### src/rtl/regfile_dump_reader.sv
// Streams a wrapping register-file address range out as {addr, data} words on valid/ready,
// one word per two cycles at best, keeping a running XOR checksum of accepted words.
module regfile_dump_reader #(
  parameter int ASIZE = 5,
  parameter int DSIZE = 32,
  parameter int NREG  = 32
) (
  input  logic             clk,
  input  logic             rst,
  input  logic             start,
  input  logic             abort,
  input  logic [ASIZE-1:0] first_addr,
  input  logic [ASIZE-1:0] last_addr,
  output logic [ASIZE-1:0] raddr,
  input  logic [DSIZE-1:0] rdata,
  output logic             out_valid,
  input  logic             out_ready,
  output logic [ASIZE-1:0] out_addr,
  output logic [DSIZE-1:0] out_data,
  output logic             busy,
  output logic             done,
  output logic [DSIZE-1:0] checksum
);

  typedef enum logic [1:0] {IDLE, LOAD, SEND, DONE} state_t;

  localparam logic [ASIZE-1:0] LAST_IDX = ASIZE'(NREG - 1);

  state_t           state;
  logic [ASIZE-1:0] cur_addr;
  logic [ASIZE-1:0] last_q;
  logic [ASIZE-1:0] next_addr;

  assign raddr     = cur_addr;
  assign next_addr = (cur_addr == LAST_IDX) ? '0 : cur_addr + 1'b1;

  always_ff @(posedge clk) begin
    if (rst) begin
      state     <= IDLE;
      cur_addr  <= '0;
      last_q    <= '0;
      out_addr  <= '0;
      out_data  <= '0;
      checksum  <= '0;
      out_valid <= 1'b0;
      busy      <= 1'b0;
      done      <= 1'b0;
    end else begin
      done <= 1'b0;
      case (state)
        IDLE: begin
          if (start) begin
            cur_addr <= first_addr;
            last_q   <= last_addr;
            checksum <= '0;
            busy     <= 1'b1;
            state    <= LOAD;
          end
        end
        LOAD: begin
          if (abort) begin
            busy  <= 1'b0;
            state <= IDLE;
          end else begin
            // rdata here is the pre-edge regfile value, so a same-edge write is not seen
            out_data  <= rdata;
            out_addr  <= cur_addr;
            out_valid <= 1'b1;
            state     <= SEND;
          end
        end
        SEND: begin
          if (abort) begin
            out_valid <= 1'b0;
            busy      <= 1'b0;
            state     <= IDLE;
          end else if (out_ready) begin
            checksum  <= checksum ^ out_data;
            out_valid <= 1'b0;
            if (out_addr == last_q) begin
              busy  <= 1'b0;
              done  <= 1'b1;
              state <= DONE;
            end else begin
              cur_addr <= next_addr;
              state    <= LOAD;
            end
          end
        end
        DONE: state <= IDLE;
        default: state <= IDLE;
      endcase
    end
  end

endmodule

### config.mk
export PLATFORM = ihp-sg13g2
export DESIGN_NAME = regfile_dump_reader
export DESIGN_NICKNAME = d
export VERILOG_FILES = /design/src/rtl/regfile_dump_reader.sv
export SDC_FILE = /design/constraint.sdc
export NUM_CORES = 1
export LEC_CHECK = 0
export ABC_AREA = 1
export BUFFER_PORTS_ARGS = -buffer_cell sg13g2_buf_1
export CELL_PAD_IN_SITES_DETAIL_PLACEMENT = 1
export CELL_PAD_IN_SITES_GLOBAL_PLACEMENT = 1
export CORE_UTILIZATION = 37
export CTS_CLUSTER_SIZE = 5
export DETAILED_ROUTE_END_ITERATION = 7
export PLACE_DENSITY = 0.8
export SETUP_SLACK_MARGIN = 0.1
export SLEW_MARGIN = 20
export SYNTH_ARGS = -nofsm -noshare
export SYNTH_HDL_FRONTEND = slang
export SYNTH_SLANG_ARGS = --single-unit
### constraint.sdc
create_clock -name clk -period 0.93 [get_ports clk]
set_clock_uncertainty 0.05 [all_clocks]
set_input_delay 0.186 -clock clk [delete_from_list [all_inputs] [get_ports clk]]
set_output_delay 0.186 -clock clk [all_outputs]
set_load 0.02 [all_outputs]
==> results by group, run 1 <==
Synthesis
  – Synthesized cell area: between 0.007 and 0.008 sq mm
  – FF+latch count, synth: 84
  – Syn Inst Count: about 420
  – Largest area contributor in the synthesized netlist: dfrbpq_1
  – Area share of the leading cell type in the synthesized netlist: 0.585
  – Sequential area share after synthesis: 0.585
  – Synth unique cells: 22
  – Synth area leaders: dfrbpq_1, a21oi_1, o21ai_1
  – Count leader, synth: dfrbpq_1
  – Main synth FF type: dfrbpq_1
  – Mean Syn Cell Area: between 15 and 20 sq um
  – YS warnings: 1
  – Commonest cells post-synth: dfrbpq_1, a21oi_1, inv_1

Final layout
  – Final Non-Filler Cells: 866
  – FILL cells: approximately 1200
  – Share of layout cells above drive strength 1: 0.372
  – Ant diodes: 0
  – Finished Cell Area: around 0.014 sq mm
  – Final Core Density: 0.724
  – Synthesis-to-finish area growth: 92.1%
  – Final #Nets: 900

Global route
  – Gr usage total: 0.110
  – First-pass GRT wire length: approximately 37 mm
  – Remaining Overflow, GRT: 0
  – Initial antenna violation count: 0
  – Vias in the first global route: approximately 4700
  – Largest net degree at the start of global routing: 17

Detailed routing
  – Vias/cell: ~5.4
  – WL final: between 20 and 30 mm
  – Via count: 4699
  – Initial DRC Count: about 300
  – DRC errors left: 0
  – Drt first pass iters: 4
  – Antenna viol nets, final: 0
  – Wire per inst: about 31 um

CTS
  – CTS max path bufs: 2
  – Inserted Clock Buffers: 17
  – Worst-Skew Late Latency: ~0.33 ns
  – CTS H-tree lvls: 4
  – CTS tree: built
  – Worst-path clk slew: 0.04 ns
  – Clock Root Buffer: buf_4
  – Sink Count: 84

Floorplan
  – Die ar.: approximately 0.03 sq mm
  – IO Count: approximately 120
  – Core Rows: 36
  – Core Region: roughly 0.019 sq mm
  – Die W: ~170 um
  – Die Height: 173 um
  – Tap Count: 0
  – Initial Util: 0.377

Status
  – Failing checks: max-fanout violations, negative setup slack
  – Run status: finished, violations left

Power and ir drop
  – Static Leak: roughly 370 nW
  – Total power: roughly 9.6 mW
  – VDD IR max: about 7700 uV
  – Pwr dens: around 700 mW/mm^2

Worst setup path
  – Data arrival time of the critical path: 1.42 ns
  – CP endpoint kind: flip-flop
  – CP max FO: 6
  – CP startpoint kind: flip-flop
  – Crit path kind: flip-flop to flip-flop
  – CP required: 1.10 ns

Placement
  – Gp weighted congestion: 0.513
  – Dpl ws: -0.223 ns
  – Port Buf Inserts: roughly 120
  – Hpwl dp: 13.9 mm
  – Placed cell areas: 0.00922 sq mm
  – Placed Instances: around 700

Timing
  – Worst-margin pin slew: roughly 0.19 ns
  – Max-fanout violation count: 1
  – Final setup viols: between 80 and 90
  – Fin crit share: 1.35
  – Final Slew Violations: 0
  – Max Clock Freq: ~0.80 GHz
  – Final Hold Vio Count: 0
  – Max-slew headroom: 0.924
  – Worst setup margin: -0.321 ns
  – Minimum clock period: approximately 1.3 ns
  – Setup repair after global routing missed its margin: yes

Worst hold path
  – Worst min path class: input pin to flip-flop

Flow run
  – Max-cap violations: 0
==> metrics by stage <==
step | TNS, ns | hold slack, ns
2_1_floorplan | -0.609 | 0.189
3_3_place_gp | -7.91 | 0.224
3_5_place_dp | -11.86 | 0.230
4_1_cts | -10.98 | 0.000782
5_1_grt | -24.60 | 0.00290
6_report | -19.12 | 0.0224
==> cell families after synthesis <==
family | after synthesis | share of synthesized area
AND/OR/NAND/NOR | 123 | 0.152
AO/OA/AOI/OAI | 120 | 0.155
flip-flops | 84 | 0.585
buffers and inverters | 78 | 0.0727
XOR/XNOR | 17 | 0.0351
other | 1 | 0.00103
==> cells in the final DEF (no fill, tap or decap), types with 2 or more instances in the layout <==
cell	n
dfrbpq_1	11
a21oi_1	53
inv_1	59
tiehi	84
buf_16	14
o21ai_1	48
xnor2_1	4
nor2_1	15
nand2b_1	2
xor2_1	13
buf_4	6
nor2_2	15
nand2_2	25
dlygate4sd3_1	21
dfrbpq_2	73
nor3_2	17
inv_2	5
buf_1	185
nand3_1	8
and3_1	17
inv_4	3
a21oi_2	18
buf_2	22
buf_8	123
nand2_1	16
nor2b_1	5
==> power breakdown <==
part           switching, mW  internal [mW]  total (mW)
combinational          0.835          0.994        1.83
sequential             0.102           5.15        5.25
clock                   1.10           1.37        2.47
==> critical path: stages, from the launching register on <==
cell and delay (ns):
dfrbpq_1 0.19, inv_2 0.06, nand2_2 0.09, nor2_2 0.10, nand2_2 0.07, nand2_2 0.10
buf_2 0.12, buf_8 0.09, nand2_2 0.05, xor2_1 0.16, nor2_2 0.07
==> layout make-up <==
| class | instances | area (sq um) | share of cell area |
|---|---|---|---|
| clock inverters | 12 | 65.3 | 0.00483 |
| clock buffers | 20 | 414 | 0.0306 |
| tie cells | 84 | 610 | 0.0451 |
| flip-flops and latches | 84 | 4250 | 0.314 |
| repair buffers | 351 | 5090 | 0.377 |
| inverters | 55 | 325 | 0.0240 |
| multi-input cells | 260 | 2760 | 0.204 |
==> final timing paths <==
| path | from | endpoint | slack (ns) | cells past startpoint |
|---|---|---|---|---|
| worst max register to register | state[0] | checksum[29] | -0.32 | 10 |
| worst min-delay path | rdata[6] | out_data[6] | 0.02 | 3 |
| worst max-delay path | state[0] | checksum[29] | -0.32 | 10 |
| worst min register to register | checksum[4] | checksum[4] | 0.27 | 2 |
==> sequential cells by signal, indices dropped and copies added, names as in the netlist <==
signal	count
checksum	32
out_data	32
last_q	5
out_addr	5
raddr	5
state	2
busy	1
done	1
out_valid	1
==> layer usage <==
| layer | vias to the layer above | track usage | wire length (um) |
|---|---|---|---|
| Metal5 | - | 0 | 5 |
| Metal4 | 2 | 0.00450 | 1120 |
| Metal3 | 135 | 0.125 | 8330 |
| Metal2 | 2312 | 0.338 | 17100 |
| Metal1 | 2250 | - | - |
==> repair_timing <==
item	CTS	global route
setup endpoints to repair	161	161
gates resized for setup	323	63
setup buffers	92	31
hold buffers	14	7
pin swaps	32	28
endpoints found under the hold margin	14	7
Note: power is estimated with default switching activity, not from simulation.
==> run 2, diff against run 1 <==
CORE_UTILIZATION = 44   (was 37)
HOLD_SLACK_MARGIN = 0.06   (was default)
PLACE_DENSITY = 0.89   (was 0.8)
clock period = 1.45 ns   (was 0.93 ns; I/O delays follow)
==> run 2 against run 1 <==
The run ends with max-fanout violations unresolved. First-iteration DRC count decreased by 46%. Final cell count shrank 22%. Sequential cell count unchanged. Combinational power decreased by 74%. Hold slack improved by 0.083 ns. Die area is 13% lower. Non-clock buffer count is 184 lower. Final area down 32%. Critical endpoint is now checksum[24]. Largest power group unchanged.
==> results by group, run 2 (synthesis gave the netlist of run 1 again) <==
Status
  – Run status: finished, violations left
  – Failing checks: max-fanout violations

Detailed routing
  – WL final: approximately 16 mm
  – Wire per inst: ~24 um
  – Antenna viol nets, final: 0
  – DRC errors left: 0
  – Drt first pass iters: 4
  – Via count: between 3000 and 4000
  – Initial DRC Count: around 160
  – Vias/cell: ~5.1

Global route
  – Gr usage total: 0.0842
  – Remaining Overflow, GRT: 0
  – Vias in the first global route: 3534
  – Initial antenna violation count: 0
  – First-pass GRT wire length: 24.7 mm
  – Largest net degree at the start of global routing: 17

Floorplan
  – Die Height: 161 um
  – Die ar.: around 0.026 sq mm
  – Core Rows: 33
  – Die W: about 160 um
  – Initial Util: 0.449
  – Tap Count: 0
  – IO Count: ~120
  – Core Region: around 0.016 sq mm

Timing
  – Max Clock Freq: between 0.7 and 0.8 GHz
  – Max-fanout violation count: 1
  – Minimum clock period: 1.25 ns
  – Setup_tns: 0 ns
  – Final Hold Vio Count: 0
  – Final Slew Violations: 0
  – Final setup viols: 0
  – Setup repair after global routing missed its margin: no
  – Worst-margin pin slew: 0.194 ns
  – Fin crit share: 0.865
  – Worst setup margin: roughly 0.20 ns
  – Max-slew headroom: 0.923

Power and ir drop
  – VDD IR max: 7090 uV
  – Static Leak: 369 nW
  – Pwr dens: 581 mW/mm^2

Flow run
  – Max-cap violations: 0

CTS
  – CTS tree: built
  – Inserted Clock Buffers: 17
  – CTS H-tree lvls: 4
  – CTS max path bufs: 2
  – Sink Count: 84
  – Worst-path clk slew: ~0.040 ns
  – Worst-Skew Late Latency: 0.33 ns
  – Clock Root Buffer: buf_4
  – Hold-fix buffers at CTS: 0

Worst setup path
  – Worst r2r path cells: 10
  – CP max FO: 7
  – Crit path kind: flip-flop to flip-flop
  – Slowest cell on crit path: dfrbpq_1
  – Levels on crit path: 10
  – Top cell family by delay on the critical path: simple AND/OR/NAND/NOR gates
  – CP startpoint kind: flip-flop
  – Critical path's largest stage delay: around 0.18 ns
  – Critical-path cell list: inv_2 -> nand2_2 -> nor2_2 -> nand2_2 -> nand2_2 -> buf_8 -> buf_1 -> nand2_1 -> xor2_1 -> nor2_1
  – CP endpoint kind: flip-flop
  – CP required: around 1.6 ns
  – Worst path most repeated cell: nand2_2
  – Critical path buffers and inverters: 3
  – Data arrival time of the critical path: around 1.4 ns

Final layout
  – Synthesis-to-finish area growth: 29.9%
  – FILL cells: 1138
  – Share of layout cells above drive strength 1: 0.0486
  – Final Non-Filler Cells: ~680
  – Final #Nets: ~720
  – Top Registers: checksum (32), out_data (32)
  – Ant diodes: 0
  – Most frequent cells in the layout: buf_1, dfrbpq_1, tiehi
  – Most common cell after layout, fill and taps aside: buf_1
  – Final Core Density: 0.583

Placement
  – Port Buf Inserts: ~120
  – Gp weighted congestion: around 0.5
  – Placed Instances: between 600 and 700
  – Hpwl dp: 13.1 mm
  – Dpl ws: ~0.11 ns

Worst hold path
  – Hold path cells: 3
  – Worst min path class: input pin to flip-flop
run 2: cell count changes in the layout (fill, tap and decap cells not counted), moves of 18 or more:
cell,previous run,this run
buf_8,123,17
nand2_2,25,3
dfrbpq_1,11,84
nand2_1,16,38
dfrbpq_2,73,0
buf_1,185,157
a21oi_1,53,71
dlygate4sd3_1,21,0
a21oi_2,18,0
run 2: cell type report:
| class | count | area, sq um | share of cell area |
|---|---|---|---|
| multi-input combinational | 260 | 2400 | 0.263 |
| tie | 84 | 610 | 0.0667 |
| inverter | 55 | 303 | 0.0332 |
| sequential | 84 | 4120 | 0.450 |
| timing repair buffer | 167 | 1250 | 0.137 |
| clock buffer | 17 | 392 | 0.0429 |
| clock inverter | 12 | 65.3 | 0.00715 |
run 2: worst register-to-register path, delay by kind of cell (launching register included):
family | cells | stage delay [ns]
XOR/XNOR | 1 | 0.10
buffers and inverters | 3 | 0.28
AND/OR/NAND/NOR | 6 | 0.53
flip-flops | 1 | 0.18
run 2: metal layers:
metal / routed length, um / up-vias / global-route usage
Metal1: - / 1874 / -
Metal2: 9910 / 1555 / 0.242
Metal3: 6080 / 43 / 0.111
Metal4: 234 / 0 / 0
Metal5: 0 / - / 0
run 2: per-stage QoR:
stage                     total power, mW  hold slack (ns)  cell area (sq um)
after floorplan                      3.66            0.224               7640
final                                5.31            0.105               9140
after global placement               3.82            0.224               8630
after detailed placement             3.84            0.231               8630
after CTS                            5.34           0.0774               9080
after global routing                 5.51           0.0718               9140
run 2: repair_timing:
| item | 4_1_cts | 5_1_grt |
|---|---|---|
| endpoints found under the hold margin | 0 | 0 |
| endpoints found under the setup margin | 0 | 21 |
| setup buffers | 0 | 6 |
| gates resized for setup | 0 | 4 |
run 2: path summary, 6_finish.rpt:
kind                  end          from  slack [ns]
max          checksum[24]      state[0]        0.20
min          out_data[22]     rdata[22]        0.11
max reg2reg  checksum[24]      state[0]        0.20
min reg2reg  checksum[21]  checksum[21]        0.24
run 2: where the power goes:
group | switching, mW | internal (mW) | total [mW]
combinational | 0.319 | 0.162 | 0.481
clock | 0.634 | 0.857 | 1.49
sequential | 0.0610 | 3.28 | 3.34
total | 1.01 | 4.30 | 5.31
